**src/rtl/viterbi_ber_monitor_pkg.sv**
```systemverilog
// Shared state type and default tuning constants for the Viterbi BER monitor.
package viterbi_pkg;

  typedef enum logic [1:0] {SEARCH, CONFIRM, TRACK} ber_state_t;

  localparam int SYNC_LEN_DEF  = 32;
  localparam int WIN_DEF       = 256;
  localparam int LOSS_THR_DEF  = 16;
  localparam int LOSS_WINS_DEF = 2;

endpackage

```
**src/rtl/viterbi_ber_monitor_ref_delay.sv**
```systemverilog
// Reference-bit history with a latency-indexed tap; the tap is combinational and
// shows the pre-shift history, so a same-cycle shift never affects the current compare.
module ber_ref_delay #(
  parameter int MAX_LAT = 64
) (
  input  logic                       clk,
  input  logic                       rst,
  input  logic                       shift_i,
  input  logic                       bit_i,
  input  logic [$clog2(MAX_LAT)-1:0] sel_i,
  output logic                       bit_o
);

  logic [MAX_LAT-1:0] hist;

  always_ff @(posedge clk or posedge rst) begin
    if (rst) begin
      hist <= '0;
    end else if (shift_i) begin
      hist <= {hist[MAX_LAT-2:0], bit_i};
    end
  end

  assign bit_o = hist[sel_i];

endmodule

```
**src/rtl/viterbi_ber_monitor.sv**
```systemverilog
// BER monitor: searches the decoder latency, confirms it over one window, then tracks
// per-window and total bit errors; all outputs registered, one cycle after the deciding bit.
module viterbi_ber_monitor
  import viterbi_pkg::*;
#(
  parameter int MAX_LAT   = 64,
  parameter int SYNC_LEN  = SYNC_LEN_DEF,
  parameter int SYNC_THR  = 2,
  parameter int WIN       = WIN_DEF,
  parameter int LOSS_THR  = LOSS_THR_DEF,
  parameter int LOSS_WINS = LOSS_WINS_DEF,
  parameter int CNT_W     = 32
) (
  input  logic                       clk,
  input  logic                       rst,
  input  logic                       ref_valid_i,
  input  logic                       ref_bit_i,
  input  logic                       dec_valid_i,
  input  logic                       dec_bit_i,
  input  logic                       clr_i,
  output logic                       locked_o,
  output logic [$clog2(MAX_LAT)-1:0] lat_o,
  output logic [$clog2(WIN+1)-1:0]   win_err_o,
  output logic                       win_done_o,
  output logic [CNT_W-1:0]           err_cnt_o,
  output logic [CNT_W-1:0]           bit_cnt_o,
  output logic                       sync_fail_o
);

  localparam int LW = $clog2(MAX_LAT);
  localparam int CW = $clog2(WIN+1);
  localparam int BW = $clog2(LOSS_WINS+1);

  ber_state_t    state, state_n;
  logic [LW-1:0] lat_n, lat_adv;
  logic          lat_wrap;
  logic [CW-1:0] cnt, cnt_n, cnt_inc;
  logic [CW-1:0] errs, errs_n, errs_inc;
  logic [CW-1:0] win_err_n;
  logic [BW-1:0] bad, bad_n;
  logic          win_done_n, sync_fail_n;
  logic          ref_bit, err;

  ber_ref_delay #(.MAX_LAT(MAX_LAT)) u_ref_delay (
    .clk     (clk),
    .rst     (rst),
    .shift_i (ref_valid_i),
    .bit_i   (ref_bit_i),
    .sel_i   (lat_o),
    .bit_o   (ref_bit)
  );

  assign err      = dec_bit_i ^ ref_bit;
  assign cnt_inc  = cnt + CW'(1);
  assign errs_inc = errs + CW'(err);
  // A failing candidate moves to the next latency; running off the end restarts the sweep.
  assign lat_wrap = (lat_o == LW'(MAX_LAT-1));
  assign lat_adv  = lat_wrap ? '0 : lat_o + LW'(1);

  always_comb begin
    state_n     = state;
    lat_n       = lat_o;
    cnt_n       = cnt;
    errs_n      = errs;
    bad_n       = bad;
    win_done_n  = 1'b0;
    win_err_n   = win_err_o;
    sync_fail_n = 1'b0;
    if (dec_valid_i) begin
      cnt_n  = cnt_inc;
      errs_n = errs_inc;
      unique case (state)
        SEARCH: begin
          if (cnt_inc == CW'(SYNC_LEN)) begin
            cnt_n  = '0;
            errs_n = '0;
            if (errs_inc <= CW'(SYNC_THR)) begin
              state_n = CONFIRM;
            end else begin
              lat_n       = lat_adv;
              sync_fail_n = lat_wrap;
            end
          end
        end
        CONFIRM: begin
          if (cnt_inc == CW'(WIN)) begin
            cnt_n      = '0;
            errs_n     = '0;
            win_done_n = 1'b1;
            win_err_n  = errs_inc;
            if (errs_inc <= CW'(LOSS_THR)) begin
              state_n = TRACK;
            end else begin
              state_n     = SEARCH;
              lat_n       = lat_adv;
              sync_fail_n = lat_wrap;
            end
          end
        end
        TRACK: begin
          if (cnt_inc == CW'(WIN)) begin
            cnt_n      = '0;
            errs_n     = '0;
            win_done_n = 1'b1;
            win_err_n  = errs_inc;
            if (errs_inc > CW'(LOSS_THR)) begin
              // Loss keeps lat so the old latency is the first one re-tested.
              if (bad + BW'(1) == BW'(LOSS_WINS)) begin
                state_n = SEARCH;
                bad_n   = '0;
              end else begin
                bad_n = bad + BW'(1);
              end
            end else begin
              bad_n = '0;
            end
          end
        end
        default: begin
          state_n = SEARCH;
          cnt_n   = '0;
          errs_n  = '0;
          bad_n   = '0;
        end
      endcase
    end
  end

  always_ff @(posedge clk or posedge rst) begin
    if (rst) begin
      state       <= SEARCH;
      lat_o       <= '0;
      cnt         <= '0;
      errs        <= '0;
      bad         <= '0;
      locked_o    <= 1'b0;
      win_done_o  <= 1'b0;
      win_err_o   <= '0;
      sync_fail_o <= 1'b0;
    end else begin
      state       <= state_n;
      lat_o       <= lat_n;
      cnt         <= cnt_n;
      errs        <= errs_n;
      bad         <= bad_n;
      locked_o    <= (state_n == TRACK);
      win_done_o  <= win_done_n;
      win_err_o   <= win_err_n;
      sync_fail_o <= sync_fail_n;
    end
  end

  always_ff @(posedge clk or posedge rst) begin
    if (rst) begin
      err_cnt_o <= '0;
      bit_cnt_o <= '0;
    end else if (clr_i) begin
      err_cnt_o <= '0;
      bit_cnt_o <= '0;
    end else if (dec_valid_i && state == TRACK) begin
      if (bit_cnt_o != '1) bit_cnt_o <= bit_cnt_o + CNT_W'(1);
      if (err && err_cnt_o != '1) err_cnt_o <= err_cnt_o + CNT_W'(1);
    end
  end

endmodule

```
**config.mk**
```make
export PLATFORM = asap7
export DESIGN_NAME = viterbi_ber_monitor
export DESIGN_NICKNAME = d
export VERILOG_FILES = /design/src/rtl/viterbi_ber_monitor_pkg.sv /design/src/rtl/viterbi_ber_monitor_ref_delay.sv /design/src/rtl/viterbi_ber_monitor.sv
export SDC_FILE = /design/constraint.sdc
export NUM_CORES = 1
export LEC_CHECK = 0
export ABC_AREA = 1
export BUFFER_PORTS_ARGS = -buffer_cell BUFx2_ASAP7_75t_R
export CORE_AREA = 3 3 19.7 19.9
export CORNER = TC
export DETAILED_ROUTE_END_ITERATION = 10
export DIE_AREA = 0 0 22.7 22.9
export PLACE_DENSITY = 0.78
export SKIP_LAST_GASP = 1
export SYNTH_ARGS = -nofsm -noshare
export SYNTH_HDL_FRONTEND = slang
export SYNTH_SLANG_ARGS = --single-unit
```
**constraint.sdc**
```tcl
# times in ps, capacitances in fF
create_clock -name clk -period 480 [get_ports clk]
set_clock_uncertainty 5 [all_clocks]
set_input_delay 48 -clock clk [delete_from_list [all_inputs] [get_ports clk]]
set_output_delay 48 -clock clk [all_outputs]
set_load 2 [all_outputs]
```
**asap7_excerpts/config.mk**
```make
# Excerpt of asap7/config.mk
# The design's config.mk overrides what is set with ?=.
export DONT_USE_CELLS          = *x1p*_ASAP7* *xp*_ASAP7*
export DONT_USE_CELLS          += SDF* ICG*
export IO_PLACER_H             ?= M4
export IO_PLACER_V             ?= M5
export PLACE_DENSITY ?= 0.60
export MIN_ROUTING_LAYER       ?= M2
export MIN_CLK_ROUTING_LAYER   ?= M4
export MAX_ROUTING_LAYER       ?= M7
```
**asap7_excerpts/tech.lef**
```lef
# Excerpt of asap7/lef/asap7_tech_1x_201209.lef
LAYER M2
  TYPE ROUTING ;
  DIRECTION HORIZONTAL ;
  WIDTH 0.018 ;
  PITCH 0.045 0.036 ;
END M2
LAYER M3
  TYPE ROUTING ;
  DIRECTION VERTICAL ;
  PITCH 0.036 ;
  WIDTH 0.018 ;
END M3
LAYER M4
  TYPE ROUTING ;
  DIRECTION HORIZONTAL ;
  PITCH 0.048 ;
  WIDTH 0.024 ;
END M4
LAYER M5
  TYPE ROUTING ;
  DIRECTION VERTICAL ;
  PITCH 0.048 ;
  WIDTH 0.024 ;
END M5
LAYER M6
  TYPE ROUTING ;
  DIRECTION HORIZONTAL ;
  PITCH 0.064 ;
  WIDTH 0.032 ;
END M6
LAYER M7
  TYPE ROUTING ;
  DIRECTION VERTICAL ;
  PITCH 0.064 ;
  WIDTH 0.032 ;
  TYPE ROUTING ;
  DIRECTION VERTICAL ;
END M7
# Excerpt of asap7/lef/asap7sc7p5t_28_R_1x_220121a.lef
SITE asap7sc7p5t
  CLASS CORE ;
  SIZE 0.054 BY 0.270 ;
END asap7sc7p5t
```
**asap7_excerpts/setRC.tcl**
```tcl
# Excerpt of asap7/setRC.tcl
# kohm/um and fF/um, for estimates until the routed wires are extracted.
set_layer_rc -layer M2 -resistance 4.62311E-02 -capacitance 1.84542E-01
set_layer_rc -layer M3 -resistance 3.63251E-02 -capacitance 1.53955E-01
set_layer_rc -layer M4 -resistance 2.03083E-02 -capacitance 1.89434E-01
set_layer_rc -layer M5 -resistance 1.93005E-02 -capacitance 1.71593E-01
set_layer_rc -layer M6 -resistance 1.18619E-02 -capacitance 1.76146E-01
set_layer_rc -layer M7 -resistance 1.25311E-02 -capacitance 1.47030E-01
set_wire_rc -signal -resistance 3.23151E-02 -capacitance 1.73323E-01
set_wire_rc -clock -resistance 5.13971E-02 -capacitance 1.44549E-01
```
**asap7_excerpts/cells.lib**
```liberty
/* An excerpt, not the whole library; the values are those that the flow read. It holds, for a
   selection of cell families, the type with the most total area after synthesis (run 1). It also
   covers part of the worst setup path after synthesis (run 1). Some of that path's arcs have their
   delay table, in full. The other tables are samples, cut to their first index points. Units and
   nominal conditions, the same in each file, are given once. Other cells, attributes and tables are
   omitted. */
/* asap7/lib/NLDM/asap7sc7p5t_OA_RVT_TT_nldm_211120.lib.gz */
library (asap7sc7p5t_OA_RVT_TT_nldm_211120) {
  delay_model : table_lookup;
  capacitive_load_unit (1,ff);
  leakage_power_unit : "1pW";
  time_unit : "1ps";
  voltage_unit : "1V";
  nom_temperature : 25;
  nom_voltage : 0.7;
  operating_conditions (PVT_0P7V_25C) {
    process : 1;
    temperature : 25;
    voltage : 0.7;
  }
  cell (OAI21x1_ASAP7_75t_R) {
    area : 0.11664;
    leakage_power () {
      value : 140.085;
    }
    pin (Y) {
      direction : output;
      function : "(!A1 * !A2) + (!B)";
      max_capacitance : 46.08;
    }
    pin (A1) {
      direction : input;
      capacitance : 1.1124;
    }
    pin (A2) {
      direction : input;
      capacitance : 0.952497;
    }
    pin (B) {
      direction : input;
      capacitance : 1.25069;
    }
  }
}
/* asap7/lib/NLDM/asap7sc7p5t_SEQ_RVT_TT_nldm_220123.lib */
library (asap7sc7p5t_SEQ_RVT_TT_nldm_220123) {
  power_lut_template (passive_power_template_7x1) {
    variable_1 : input_transition_time;
  }
  cell (DFFASRHQNx1_ASAP7_75t_R) {
    area : 0.37908;
    leakage_power () {
      value : 288.555;
    }
    pin (QN) {
      direction : output;
      function : "IQN";
      max_capacitance : 46.08;
    }
    pin (CLK) {
      direction : input;
      capacitance : 0.462899;
      internal_power () {
        when : "(!D * !RESETN * !SETN * !QN)";
        rise_power (passive_power_template_7x1) {
          index_1 ("5, 10");
          values ( \
            "0.267014, 0.264108" \
          );
        }
      }
    }
    pin (D) {
      direction : input;
      capacitance : 0.561679;
    }
    pin (RESETN) {
      direction : input;
      capacitance : 0.73979;
    }
    pin (SETN) {
      direction : input;
      capacitance : 1.07945;
    }
    ff (IQN,IQNN) {
      clear : "!SETN";
      clocked_on : "CLK";
      next_state : "!D";
      preset : "!RESETN";
    }
  }
}
/* asap7/lib/NLDM/asap7sc7p5t_SIMPLE_RVT_TT_nldm_211120.lib.gz */
library (asap7sc7p5t_SIMPLE_RVT_TT_nldm_211120) {
  lu_table_template (delay_template_7x7_x1) {
    variable_1 : input_net_transition;
    variable_2 : total_output_net_capacitance;
  }
  cell (AND3x4_ASAP7_75t_R) {
    area : 0.20412;
    pin (Y) {
      direction : output;
      function : "(A * B * C)";
      max_capacitance : 184.32;
      timing () {
        related_pin : "B";
        timing_sense : positive_unate;
        timing_type : combinational;
        cell_rise (delay_template_7x7_x1) {
          index_1 ("5, 10, 20, 40, 80, 160, 320");
          index_2 ("2.88, 5.76, 11.52, 23.04, 46.08, 92.16, 184.32");
          values ( \
            "27.1181, 31.3445, 38.3602, 50.7369, 74.115, 120.103, 211.839", \
            "28.5552, 32.7843, 39.8008, 52.1652, 75.5293, 121.538, 213.28", \
            "31.0746, 35.2876, 42.3055, 54.6614, 78.0385, 124.051, 215.795", \
            "35.4894, 39.7182, 46.8363, 59.2206, 82.595, 128.612, 220.356", \
            "42.2205, 46.5761, 53.7814, 66.362, 89.8634, 135.897, 227.635", \
            "51.0958, 55.6631, 63.0183, 75.6778, 99.3147, 145.704, 237.468", \
            "61.4104, 66.4864, 74.2626, 87.1422, 110.814, 156.856, 248.871" \
          );
        }
      }
    }
    pin (A) {
      direction : input;
      capacitance : 0.994911;
    }
    pin (B) {
      direction : input;
      capacitance : 0.952843;
    }
    pin (C) {
      direction : input;
      capacitance : 0.984791;
    }
  }
  cell (NAND2x1_ASAP7_75t_R) {
    area : 0.08748;
    leakage_power () {
      value : 91.2355;
    }
    pin (Y) {
      direction : output;
      function : "(!A) + (!B)";
      max_capacitance : 46.08;
    }
    pin (A) {
      direction : input;
      capacitance : 0.990183;
    }
    pin (B) {
      direction : input;
      capacitance : 0.990331;
    }
  }
  cell (NAND2x2_ASAP7_75t_R) {
    area : 0.1458;
    pin (Y) {
      direction : output;
      function : "(!A) + (!B)";
      max_capacitance : 92.16;
      timing () {
        related_pin : "B";
        timing_sense : negative_unate;
        timing_type : combinational;
        cell_rise (delay_template_7x7_x1) {
          index_1 ("5, 10, 20, 40, 80, 160, 320");
          index_2 ("1.44, 2.88, 5.76, 11.52, 23.04, 46.08, 92.16");
          values ( \
            "8.55846, 11.6375, 17.5814, 29.141, 52.0179, 97.6616, 188.907", \
            "10.295, 13.3457, 19.2224, 30.8196, 53.7091, 99.3381, 190.594", \
            "13.4508, 16.9193, 22.8014, 34.3481, 57.3793, 103.087, 194.19", \
            "17.9853, 22.6464, 30.0821, 42.0118, 64.8345, 110.384, 201.503", \
            "24.4276, 30.8978, 40.9095, 56.0028, 79.8764, 125.16, 216.191", \
            "33.6499, 42.5444, 56.2274, 77.4247, 108.551, 155.981, 247.081", \
            "47.8284, 59.1631, 78.1231, 107.036, 149.713, 212.42, 307.624" \
          );
        }
      }
    }
    pin (A) {
      direction : input;
      capacitance : 1.92205;
    }
    pin (B) {
      direction : input;
      capacitance : 2.03952;
    }
  }
  cell (NOR2x1_ASAP7_75t_R) {
    area : 0.08748;
    leakage_power () {
      value : 82.0628;
    }
    pin (Y) {
      direction : output;
      function : "(!A * !B)";
      max_capacitance : 46.08;
    }
    pin (A) {
      direction : input;
      capacitance : 1.00136;
    }
    pin (B) {
      direction : input;
      capacitance : 1.01718;
    }
  }
}
```
The excerpt's cells in the synthesized netlist (run 1)
{"cell_type": "DFFASRHQNx1", "count": 168, "area_um2": 63.685}
{"cell_type": "NOR2x1", "count": 154, "area_um2": 13.472}
{"cell_type": "OAI21x1", "count": 90, "area_um2": 10.498}
{"cell_type": "NAND2x1", "count": 99, "area_um2": 8.661}
{"cell_type": "NAND2x2", "count": 12, "area_um2": 1.750}
{"cell_type": "AND3x4", "count": 1, "area_um2": 0.204}
{"cell_type": "types not in the excerpt (37)", "count": 600, "area_um2": 53.261}
{"cell_type": "total", "count": 1124, "area_um2": 151.530}

Worst setup path after synthesis (run 1), arc by arc
Ideal clock, no wire load.
{"block": "synth_launch", "kind": "register to register", "launch_clock_arrival_ps": 0.0}
{"cell_type": "DFFASRHQNx1", "arc": "CLK->QN", "edges": "rise->fall", "in_slew_ps": 0.0, "load_fF": 3.81, "cell_delay_ps": 69.8, "t_out_ps": 69.8}
{"cell_type": "INVx2", "arc": "A->Y", "edges": "fall->rise", "in_slew_ps": 44.1, "load_fF": 3.52, "cell_delay_ps": 22.6, "t_out_ps": 92.5}
{"cell_type": "AND3x4", "arc": "B->Y", "edges": "rise->rise", "in_slew_ps": 26.2, "load_fF": 3.21, "cell_delay_ps": 32.9, "t_out_ps": 125.4}
{"cell_type": "NAND2x2", "arc": "B->Y", "edges": "rise->fall", "in_slew_ps": 15.3, "load_fF": 3.03, "cell_delay_ps": 12.2, "t_out_ps": 137.6}
{"cell_type": "NOR2x2", "arc": "B->Y", "edges": "fall->rise", "in_slew_ps": 17.8, "load_fF": 1.83, "cell_delay_ps": 12.8, "t_out_ps": 150.4}
{"cell_type": "NAND2x1", "arc": "B->Y", "edges": "rise->fall", "in_slew_ps": 18.0, "load_fF": 2.31, "cell_delay_ps": 15.3, "t_out_ps": 165.6}
{"cell_type": "OR3x1", "arc": "A->Y", "edges": "fall->fall", "in_slew_ps": 21.4, "load_fF": 3.07, "cell_delay_ps": 40.2, "t_out_ps": 205.9}
{"cell_type": "NOR2x1", "arc": "B->Y", "edges": "fall->rise", "in_slew_ps": 27.6, "load_fF": 1.98, "cell_delay_ps": 20.0, "t_out_ps": 225.9}
{"cell_type": "AND3x2", "arc": "A->Y", "edges": "rise->rise", "in_slew_ps": 25.7, "load_fF": 2.41, "cell_delay_ps": 35.5, "t_out_ps": 261.4}
{"cell_type": "AND2x4", "arc": "B->Y", "edges": "rise->rise", "in_slew_ps": 19.3, "load_fF": 5.23, "cell_delay_ps": 26.1, "t_out_ps": 287.5}
{"cell_type": "AND5x2", "arc": "A->Y", "edges": "rise->rise", "in_slew_ps": 17.3, "load_fF": 3.63, "cell_delay_ps": 38.9, "t_out_ps": 326.4}
{"cell_type": "AOI21x1", "arc": "A2->Y", "edges": "rise->fall", "in_slew_ps": 26.1, "load_fF": 6.19, "cell_delay_ps": 28.6, "t_out_ps": 355.0}
{"cell_type": "NAND2x2", "arc": "B->Y", "edges": "fall->rise", "in_slew_ps": 44.3, "load_fF": 6.60, "cell_delay_ps": 33.1, "t_out_ps": 388.1}
{"cell_type": "NAND2x2", "arc": "B->Y", "edges": "rise->fall", "in_slew_ps": 43.1, "load_fF": 2.97, "cell_delay_ps": 17.6, "t_out_ps": 405.7}
{"cell_type": "BUFx6f", "arc": "A->Y", "edges": "fall->fall", "in_slew_ps": 20.6, "load_fF": 9.93, "cell_delay_ps": 26.4, "t_out_ps": 432.1}
{"cell_type": "BUFx6f", "arc": "A->Y", "edges": "fall->fall", "in_slew_ps": 16.1, "load_fF": 9.52, "cell_delay_ps": 24.6, "t_out_ps": 456.6}
{"cell_type": "OAI21x1", "arc": "A2->Y", "edges": "fall->rise", "in_slew_ps": 15.6, "load_fF": 0.56, "cell_delay_ps": 12.4, "t_out_ps": 469.1}
{"block": "synth_path_end", "t_arrival_ps": 469.1, "required_ps": 446.4, "setup_slack_ps": -22.6}

==> results of run 1 <==
[registers in the layout (all words and copies together), names as in the netlist]
| register | count |
|---|---|
| u_ref_delay.hist | 64 |
| bit_cnt_o | 32 |
| err_cnt_o | 32 |
| cnt | 9 |
| errs | 9 |
| win_err_o | 9 |
| lat_o | 6 |
| bad | 2 |
| state | 2 |
| locked_o | 1 |
| sync_fail_o | 1 |
| win_done_o | 1 |
[layer usage]
layer	track usage	share of wire	vias to the layer above	wire, um
M7	0	0	-	0
M6	0	0	0	0
M5	0.0107	0.013	0	38
M4	0.0178	0.096	57	289
M3	0.144	0.51	570	1530
M2	0.164	0.38	5968	1140
M1	-	-	4069	-
[worst min-delay path: cells and delay by family]
kind	cells	cell delay, ps
buf+inv	2	47
compound gates	1	15
[timing repair]
| action | 4_1_cts | 5_1_grt |
|---|---|---|
| hold endpoints to repair | 42 | 0 |
| setup endpoints to repair | 24 | 43 |
| pin swaps | 6 | 15 |
| resized for setup | 9 | 39 |
| setup buffers | 2 | 9 |
| gates cloned | 1 | 3 |
| hold buffers | 4 | 0 |
[final cells by class]
cell class | count | area share
tap | 122 | 0.0199
timing repair buffer | 157 | 0.0767
sequential | 168 | 0.356
inverter | 174 | 0.0452
tie | 168 | 0.0411
timing repair inverter | 2 | 0.00155
clock buffer | 22 | 0.0227
clock inverter | 10 | 0.00807
multi-input combinational | 731 | 0.429
[logic make-up (layout without fill, tap and decap cells)]
| kind of cell | after synthesis | in the layout | synth area share |
|---|---|---|---|
| xor+xnor | 19 | 19 | 0.0201 |
| other cells | 1 | 168 | 0.000289 |
| simple gates | 416 | 416 | 0.265 |
| compound gates | 296 | 296 | 0.210 |
| flops | 168 | 168 | 0.420 |
| buf+inv | 224 | 365 | 0.0844 |
[placed cells by master (no fill, tap or decap), drive strengths merged, types with 7 or more instances in the layout]
cell type and count:
INV 184, BUF 179, DFFASRHQN 168, TIEHI 168
NOR2 157, NAND2 111, OAI21 90, AO21 86
OA21 49, AND3 48, AOI21 47, AND2 26
OR3 19, XOR2 19, NAND3 17, AND4 12
AND5 11, AOI211 7
[path summary, 6_finish.rpt]
check / from / to / slack, ps
min in group asynchronous: rst / err_cnt_o[26] / 9
hold reg to reg: bad[1] / bad[1] / 49
hold / removal: dec_valid_i / errs[8] / 6
setup / recovery: lat_o[0] / sync_fail_o / -25
max in group asynchronous: rst / bit_cnt_o[26] / 319
setup reg to reg: lat_o[0] / sync_fail_o / -25
[stage by stage]
stage / util / worst slack [ps]
global placement: 0.619 / -18.3
CTS: 0.642 / -20.6
global route: 0.653 / -44.5
detailed placement: 0.619 / -24.2
finish: 0.653 / -25.0
floorplan: - / -19.3
[synthesized netlist by cell type (all sizes together), types with 5 or more instances]
| cell | count | area (um^2) |
|---|---|---|
| INV | 174 | 7.90 |
| DFFASRHQN | 168 | 63.7 |
| NOR2 | 157 | 13.9 |
| NAND2 | 111 | 10.4 |
| OAI21 | 90 | 10.5 |
| AO21 | 86 | 7.52 |
| BUF | 50 | 4.88 |
| OA21 | 49 | 5.00 |
| AND3 | 48 | 4.33 |
| AOI21 | 47 | 5.48 |
| AND2 | 26 | 2.33 |
| OR3 | 19 | 1.66 |
| XOR2 | 19 | 3.05 |
| NAND3 | 17 | 2.86 |
| AND4 | 12 | 1.22 |
| AND5 | 11 | 1.46 |
| AOI211 | 7 | 1.22 |
| NOR3 | 6 | 0.962 |
| OR4 | 6 | 0.612 |
| AO32 | 5 | 0.583 |
| OA211 | 5 | 0.583 |
[power breakdown]
group	switching (mW)	internal, mW	leakage [nW]
Combinational	0.305	0.195	101
Clock	0.167	0.185	7.23
Sequential	0.0428	0.337	26.6
==> summary.md, run 1 <==
| Metric | Value |
|---|---|
| Hold_ws | 6.46 ps |
| WS Path Type | flop to flop |
| Post-Layout Cell Count | 1554 |
| Buf/Inv on CP | 4 |
| Die height | 22.9 um |
| Seq/Total Area, Yosys | 0.420 |
| Vias in the first global route | 9777 |
| Achievable Freq | 1980 MHz |
| Layout fillers | 1465 |
| Crit path depth | 19 |
| Tightest Pin Transition | ~210 ps |
| Seq cells post-synth | ~170 |
| Remaining DRCs | 0 |
| Site Rows | 61 |
| Placed cell areas | roughly 170 um^2 |
| Slew Limit Fails | 0 |
| Setup violations, final | 12 |
| Mapped Area | approximately 150 um^2 |
| Worst min path class | input port to flop |
| Port Buffer Count | 88 |
| Pwr/cell area | 6880 nW/um^2 |
| Total negative setup slack | -221 ps |
| Sink Count | 168 |
| Worst vdd ir | between 3 and 4 mV |
| Critical path peak fanout | 8 |
| Die width | about 23 um |
| Fin crit share | 1.05 |
| Clock latency on the worst-skew pair | ~87 ps |
| CP most frequent cell | OAI21x1 |
| Starting DRT DRC Count | around 280 |
| Final worst slack | -25.0 ps |
| Register area | 63.7 um^2 |
| Syn avg cell area | approximately 0.13 um^2 |
| Max Cap Violations | 0 |
| Yosys warns | 1 |
| WHS Path Cells | 3 |
| Outcome | complete, but fails checks |
| Diode count | 0 |
| Global route total overflow | 0 |
| Async set-reset flop share out of synthesis | 1.00 |
| Slowest stage cell, crit path | DFFASRHQNx1 |
| Final hold vios | 0 |
| Arr. time, crit path | 566 ps |
| Largest net degree at the start of global routing | 67 |
| Die area | 520 um^2 |
| Routed wire length | 3000 um |
| Root Buffer | BUFx4 |
| Primary FF master, synth | DFFASRHQNx1 |
| Effective utilization at floorplan | 0.553 |
| Htree depth | 4 |
| Gpl congestion | 0.559 |
| CTS tree | built |
| Unrepaired setup endpoints after global routing | yes |
| Crit-path max cell delay | around 63 ps |
| Num CTS Buffers | 17 |
| Critical path's top delay family | simple AND/OR/NAND/NOR gates |
| Yosys cell types | 43 |
| Post-detail-place hpwl | 2220 um |
| Clock-pin slew on the worst setup and hold paths | 17 ps |
| Finished layout cell area | 179 um^2 |
| Clk buf depth | 2 |
| GRT Overall Usage | 0.0695 |
| ANT nets after route | 0 |
| Avg Vias per Cell | 6.86 |
| Synth-to-Final Area Change | 18.0% |
| CP endpoint kind | flop |
| Leakage power | ~130 nW |
| R2R cell count | 19 |
| TritonRoute pass-1 iters | 4 |
| Multi-input combinational cell area | roughly 77 um^2 |
| Total number of vias | 10.7k |
| Placed insts | 1503 |
| Total Power | ~1.2 mW |
| CP Cell Sequence | BUFx10 > BUFx6f > NOR2x1 > OAI21x1 > AOI21x1 > OAI21x1 > AND3x1 > NOR2x1 > NOR3x1 > OAI21x1 > BUFx6f > OAI21x1 > NAND2x1 > NAND2x1 > OAI21x1 > BUFx3 > NAND2x2 > AND2x2 > OA21x2 |
| Failing checks | negative setup slack |
| Layout cell share with drive strength beyond 1 | 0.243 |
| First-pass GRT wire length | 4850 um |
| CP startpoint kind | flop |
| Core area | 274 um^2 |
| WL per Instance | 1.93 um |
| Syn Inst Count | 1124 |
| Nets | 1426 |
| Tmin final | 505 ps |
| Num ports | 89 |
| Worst Path Required | approximately 540 ps |
| Slew headroom | 0.354 |
Note: power is estimated with default switching activity, not from simulation.
==> inputs of run 2 (changes only) <==
--- a/config.mk
+++ b/config.mk
@@ -5,13 +5,12 @@
 export SDC_FILE = /design/constraint.sdc
 export NUM_CORES = 1
 export LEC_CHECK = 0
-export ABC_AREA = 1
 export BUFFER_PORTS_ARGS = -buffer_cell BUFx2_ASAP7_75t_R
-export CORE_AREA = 3 3 19.7 19.9
+export CORE_AREA = 3 3 18 18.2
 export CORNER = TC
 export DETAILED_ROUTE_END_ITERATION = 10
-export DIE_AREA = 0 0 22.7 22.9
-export PLACE_DENSITY = 0.78
+export DIE_AREA = 0 0 21 21.2
+export PLACE_DENSITY = 0.81
 export SKIP_LAST_GASP = 1
 export SYNTH_ARGS = -nofsm -noshare
 export SYNTH_HDL_FRONTEND = slang
==> constraint.sdc (replaced) <==
# times in ps, capacitances in fF
create_clock -name clk -period 470 [get_ports clk]
set_clock_uncertainty 5 [all_clocks]
set_input_delay 47 -clock clk [delete_from_list [all_inputs] [get_ports clk]]
set_output_delay 47 -clock clk [all_outputs]
set_load 2 [all_outputs]
==> summary.md, run 2 <==
| Metric | Value |
|---|---|
| Outcome | complete, but fails checks |
| Failing checks | negative setup slack |
| Final hold vios | 0 (unchanged) |
| Starting DRT DRC Count | 293 (+5.8%) |
| Yosys cell types | 43 (unchanged) |
| Die height | 21.2 um (-7.4%) |
| TritonRoute pass-1 iters | 4 (unchanged) |
| GRT Overall Usage | 0.0732 (+0.00363) |
| Achievable Freq | 1990 MHz (+0.33%) |
| Fin crit share | 1.07 (+0.0188) |
| Gpl congestion | 0.564 (+0.84%) |
| Mapped Area | 132 um^2 (-13%) |
| Worst vdd ir | 3.99 mV (+4.9%) |
| Clock latency on the worst-skew pair | 88 ps (+2 ps) |
| Slew Limit Fails | 0 (unchanged) |
| Total Power | 1.30 mW (+5.3%) |
| Primary FF master, synth | DFFASRHQNx1 |
| Core area | 222 um^2 (-19%) |
| Seq/Total Area, Yosys | 0.483 (+0.0629) |
| Tmin final | 503 ps (-1.68 ps) |
| Clk buf depth | 2 (unchanged) |
| CP startpoint kind | flop |
| Final worst slack | -33.3 ps (-8.32 ps) |
| Remaining DRCs | 0 (unchanged) |
| Tightest Pin Transition | 257 ps (+50.0 ps) |
| Finished layout cell area | 161 um^2 (-9.7%) |
| Post-detail-place hpwl | 1980 um (-11%) |
| Num CTS Buffers | 17 (unchanged) |
| Max Cap Violations | 0 (unchanged) |
| Num ports | 89 (unchanged) |
| Seq cells post-synth | 168 (unchanged) |
| CP endpoint kind | flop |
| Worst min path class | input port to async pin |
| Placed cell areas | 153 um^2 (-10%) |
| Post-synth top cells | DFFASRHQNx1, INVx1, NAND2x1, OA21x2, AND2x2 |
| Critical path peak fanout | 7 (-1) |
| R2r startpoint | lat_o[0] |
| Nets | 1265 (-11%) |
| Biggest register | u_ref_delay.hist |
| Sink Count | 168 (unchanged) |
| Synth-to-Final Area Change | 22.5% |
| Routed wire length | 2710 um (-9.6%) |
| Post-Layout Cell Count | 1381 (-11%) |
| Htree depth | 4 (unchanged) |
| Syn Inst Count | 921 (-18%) |
| Syn avg cell area | 0.143 um^2 (+6.2%) |
| Register area | 63.7 um^2 (unchanged) |
| CTS tree | built |
| Async set-reset flop share out of synthesis | 1.00 (unchanged) |
| Layout cell share with drive strength beyond 1 | 0.355 (+0.112) |
| Clock-pin slew on the worst setup and hold paths | 19 ps (+3 ps) |
| Global route total overflow | 0 (unchanged) |
| Port Buffer Count | 88 (unchanged) |
| Placed insts | 1324 (-12%) |
| Slew headroom | 0.197 (-0.156) |
| WS Path Type | flop to flop |
| Unrepaired setup endpoints after global routing | yes |
| ANT nets after route | 0 (unchanged) |
| Leakage power | 134 nW (-1.0%) |
| Yosys top cell by area | DFFASRHQNx1 |
| Die area | 445 um^2 (-14%) |
| Yosys top cell area share | 0.483 (+0.0629) |
| Setup violations, final | 37 (+25) |
| Pwr/cell area | 8030 nW/um^2 (+17%) |
| Arr. time, crit path | 566 ps (about the same) |
| Avg Vias per Cell | 6.75 (-1.6%) |
| Dominant cells by area after synthesis | DFFASRHQNx1, NAND2x1, OA21x2 |
| WL per Instance | 1.96 um (+1.7%) |
| Layout fillers | 1130 (-23%) |
| Top-count cell post-synth | DFFASRHQNx1 |
| M3 wire len | 1340 um (-12%) |
| Multi-input combinational cell area | 58.5 um^2 (-24%) |
| Die width | 21 um (-7.5%) |
| Total number of vias | 9328 (-13%) |
| Root Buffer | BUFx4 |
| Worst Path Required | 532 ps (-9 ps) |
| Critical Path Start | lat_o[0] |
| Site Rows | 55 (-9.8%) |
| M4 wire len | 380 um (+31%) |
| Largest regs | u_ref_delay.hist (64), bit_cnt_o (32), err_cnt_o (32) |
| Vias in the first global route | 8625 (-12%) |
| Effective utilization at floorplan | 0.593 (+0.0402) |
| Max reg flops | 64 (unchanged) |
| Most frequent cells in the layout | DFFASRHQNx1, TIEHIx1, INVx1 |
| Yosys warns | 1 (unchanged) |
| Largest net degree at the start of global routing | 87 (+30%) |
| First-pass GRT wire length | 4320 um (-11%) |
| Routed length on M2 | 948 um (-17%) |
| Diode count | 0 (unchanged) |
==> run 2: layout make-up <==
cell class	instances	share of cell area
Clock inverter	15	0.0177
Tap cell	110	0.0199
Sequential cell	168	0.394
Tie cell	168	0.0455
Inverter	145	0.0400
Timing Repair Buffer	191	0.0995
Multi-Input combinational cell	567	0.362
Clock buffer	17	0.0209
==> run 2: where the power goes <==
part           leakage, nW  total [mW]  internal [mW]  switching (mW)
clock network         7.46       0.369          0.173           0.196
registers             28.7       0.439          0.388          0.0512
logic                 97.4       0.488          0.250           0.237
==> run 2: final timing paths <==
path	cells past startpoint	slack, ps	endpoint
setup reg to reg	14	-33	err_cnt_o[27]
max in group asynchronous	4	295	bit_cnt_o[4]
hold / removal	3	6	err_cnt_o[21]
setup / recovery	14	-33	err_cnt_o[27]
min in group clk	4	13	u_ref_delay.hist[0]
hold reg to reg	1	51	win_err_o[0]
==> run 2: metal layers <==
metal / part of all wire / vias up / global-route usage
M4: 0.14 / 72 / 0.0413
M1: - / 3510 / -
M2: 0.35 / 5174 / 0.160
M6: 0 / 0 / 0
M5: 0.015 / 0 / 0.0123
M3: 0.49 / 572 / 0.144
M7: 0 / - / 0
==> run 2: logic make-up after synthesis <==
group / Yosys count / share of synthesized area
simple gates: 322 / 0.219
compound gates: 202 / 0.168
buf+inv: 186 / 0.0770
flops: 168 / 0.483
xor+xnor: 42 / 0.0521
other cells: 1 / 0.000332
==> run 2: critical path, stage by stage, from the launching register on <==
cell         delay (ps)
DFFASRHQNx1          80
BUFx3                34
AND2x2               20
AO21x1               22
AO222x2              43
OAI22x1              14
OA22x2               31
OA21x2               36
BUFx6f               22
NOR2x2               13
BUFx6f               22
OR4x2                56
OR3x1                35
XNOR2x2              29
AND2x2               19
==> run 2: metrics by stage <==
step	hold slack, ps	worst slack, ps	util	TNS [ps]
global placement	51.7	-22.6	0.687	-164
floorplan	49.7	-0.339	-	-0.544
detailed placement	52.6	-26.2	0.687	-217
global route	1.69	-44.3	0.727	-1130
finish	6.38	-33.3	0.727	-656
CTS	10.1	-24.7	0.722	-261
==> run 2: repair_timing <==
item	in CTS	in global routing
setup endpoints to repair	22	44
hold endpoints to repair	31	0
hold buffers	7	0
setup buffers	7	10
cloned	3	0
pin swaps	15	18
resized for setup	4	6
==> inputs of run 3 (changes only) <==
--- a/config.mk
+++ b/config.mk
@@ -5,12 +5,12 @@
 export SDC_FILE = /design/constraint.sdc
 export NUM_CORES = 1
 export LEC_CHECK = 0
-export BUFFER_PORTS_ARGS = -buffer_cell BUFx2_ASAP7_75t_R
-export CORE_AREA = 3 3 18 18.2
+export CORE_AREA = 3 3 17.5 17.7
 export CORNER = TC
 export DETAILED_ROUTE_END_ITERATION = 10
-export DIE_AREA = 0 0 21 21.2
-export PLACE_DENSITY = 0.81
+export DIE_AREA = 0 0 20.5 20.7
+export DONT_BUFFER_PORTS = 1
+export PLACE_DENSITY = 0.82
 export SKIP_LAST_GASP = 1
 export SYNTH_ARGS = -nofsm -noshare
 export SYNTH_HDL_FRONTEND = slang
==> summary.md, run 3 (synthesis results as in run 2) <==
| Metric | Value |
|---|---|
| Outcome | complete, but fails checks |
| Failing checks | negative setup slack |
| Layout Utilization | 0.751 (+0.0242) |
| Sink Count | 168 (unchanged) |
| Leakage power | 123 nW (-8.0%) |
| Vias in the first global route | 8245 (-4.4%) |
| Routed wire length | 2610 um (-3.7%) |
| Num CTS Buffers | 17 (unchanged) |
| CTS tree | built |
| Tmin final | 492 ps (-10.9 ps) |
| R2r startpoint | lat_o[0] |
| Root Buffer | BUFx4 |
| GRT Overall Usage | 0.0743 (+0.00109) |
| Clock-pin slew on the worst setup and hold paths | 18 ps (-2 ps) |
| Arr. time, crit path | 550 ps (-16 ps) |
| WS Path Type | flop to flop |
| Setup violations, final | 22 (-41%) |
| Hold_ws | 6.55 ps (+0.167 ps) |
| Biggest register | u_ref_delay.hist |
| Gpl congestion | 0.554 (-1.6%) |
| Pwr/cell area | 8390 nW/um^2 (+4.5%) |
| Slew headroom | 0.223 (+0.0262) |
| M4 wire len | 382 um (+0.53%) |
| Nets | 1190 (-5.9%) |
| Global route total overflow | 0 (unchanged) |
| Starting DRT DRC Count | 244 (-17%) |
| Die height | 20.7 um (-2.4%) |
| Hold Crit Start | dec_valid_i |
| Achievable Freq | 2030 MHz (+2.2%) |
| Hold Crit Endpoint | bad[0] |
| CP startpoint kind | flop |
| Largest regs | u_ref_delay.hist (64), bit_cnt_o (32), err_cnt_o (32) |
| Slew Limit Fails | 0 (unchanged) |
| WHS Path Cells | 4 |
| Worst Path Required | 528 ps (-5 ps) |
| Effective utilization at floorplan | 0.636 (+0.0431) |
| Final hold vios | 0 (unchanged) |
| CP endpoint kind | flop |
| Largest net degree at the start of global routing | 73 (-16%) |
| Routed length on M2 | 878 um (-7.4%) |
| Fin crit share | 1.05 (-0.0232) |
| Worst min path class | input port to flop |
| R2R cell count | 15 (+1) |
| Total negative setup slack | -241 ps (+415 ps) |
| Setup slack, reg-to-reg | -22 ps (+11 ps) |
| Finished layout cell area | 156 um^2 (-3.7%) |
| Clk buf depth | 2 (unchanged) |
| ANT nets after route | 0 (unchanged) |
| Tightest Pin Transition | 249 ps (-8.38 ps) |
| Worst vdd ir | 3.33 mV (-17%) |
| Remaining DRCs | 0 (unchanged) |
| Core area | 207 um^2 (-6.8%) |
| Avg Vias per Cell | 6.95 (+3.0%) |
| Final worst slack | -22.4 ps (+10.9 ps) |
| Max Cap Violations | 0 (unchanged) |
| Total number of vias | 9055 (-2.9%) |
| Unrepaired setup endpoints after global routing | yes |
| Port Buffer Count | 0 (-100%) |
| Die area | 424 um^2 (-4.7%) |
| Diode count | 0 (unchanged) |
| Post-detail-place hpwl | 1880 um (-4.7%) |
| Htree depth | 4 (unchanged) |
| WL per Instance | 2.00 um (+2.2%) |
| First-pass GRT wire length | 4160 um (-3.6%) |
| Clock latency on the worst-skew pair | 86 ps (-2 ps) |
| Synth-to-Final Area Change | 18.0% |
| M3 wire len | 1290 um (-3.4%) |
| Max reg flops | 64 (unchanged) |
| Layout cell share with drive strength beyond 1 | 0.314 (-0.0405) |
| TritonRoute pass-1 iters | 4 (unchanged) |
| Worst r2r dst | lat_o[1] |
| Die width | 20.5 um (-2.4%) |
| Placed cell areas | 146 um^2 (-4.3%) |
| Num ports | 89 (unchanged) |
| Site Rows | 53 (-3.6%) |
| Most frequent cells in the layout | DFFASRHQNx1, TIEHIx1, INVx1 |
| Critical path peak fanout | 10 (+3) |
-- run 3: cell count changes in the layout (fill, tap and decap cells not counted), sizes merged --
| cell | before | now |
|---|---|---|
| CKINVDC | 5 | 3 |
| NOR2 | 27 | 26 |
| INV | 155 | 153 |
| BUF | 208 | 138 |
-- run 3: how the worst max path moves through the flow --
stage,from,end,slack [ps],cells past startpoint
floorplan,lat_o[0],lat_o[3],-0.3,14
global placement,lat_o[0],err_cnt_o[23],-15,13
detailed placement,lat_o[0],err_cnt_o[23],-18,13
CTS,lat_o[0],lat_o[1],-19,16
global route,lat_o[0],lat_o[1],-38,16
finish,lat_o[0],lat_o[1],-22,15
-- run 3: repair_timing --
item	in CTS	in global routing
hold endpoints to repair	140	3
pin swaps	6	16
hold buffers	25	2
gates cloned	2	0
setup buffers	4	5
endpoints found under the setup margin	25	46
-- run 3: final cells by class --
type                       instances  area, um^2
clock inverter                    11        1.85
inverter                         145        6.50
clock buffer                      21        4.16
fill                            1072        51.6
multi-input combinational        566        58.3
sequential                       168        63.7
tap                              106        3.09
timing repair buffer             117        10.6
tie                              168        7.35
-- run 3: critical path, cell delays in order, from the launching register on --
cell and delay, ps:
DFFASRHQNx1 69, BUFx6f 29, BUFx4f 25, OA211x2 39, OR3x1 29, AND4x1 18
OA22x2 31, OA21x2 34, BUFx3 22, OA31x2 23, OA33x2 37, AOI221x1 22
BUFx3 25, NOR2x1 11, OA211x2 36, XNOR2x1 13
-- run 3: metal layers --
layer	GRT usage	share of wire
M2	0.163	0.34
M3	0.147	0.50
M4	0.0380	0.15
M5	0.0154	0.021
M6	0	0
M7	0	0
-- run 3: where the power goes --
group	internal (mW)	leakage (nW)	switching [mW]
combinational	0.254	86.5	0.236
sequential	0.389	28.7	0.0492
clock	0.198	7.75	0.178
total	0.841	123	0.464
-- run 3: metrics by stage --
step	worst slack (ps)	instances	power [mW]
CTS	-19.4	1295	1.30
global route	-38.3	1302	1.34
detailed placement	-18.2	1232	0.888
global placement	-14.6	1232	0.883
finish	-22.4	1302	1.30
floorplan	-0.339	1088	0.819
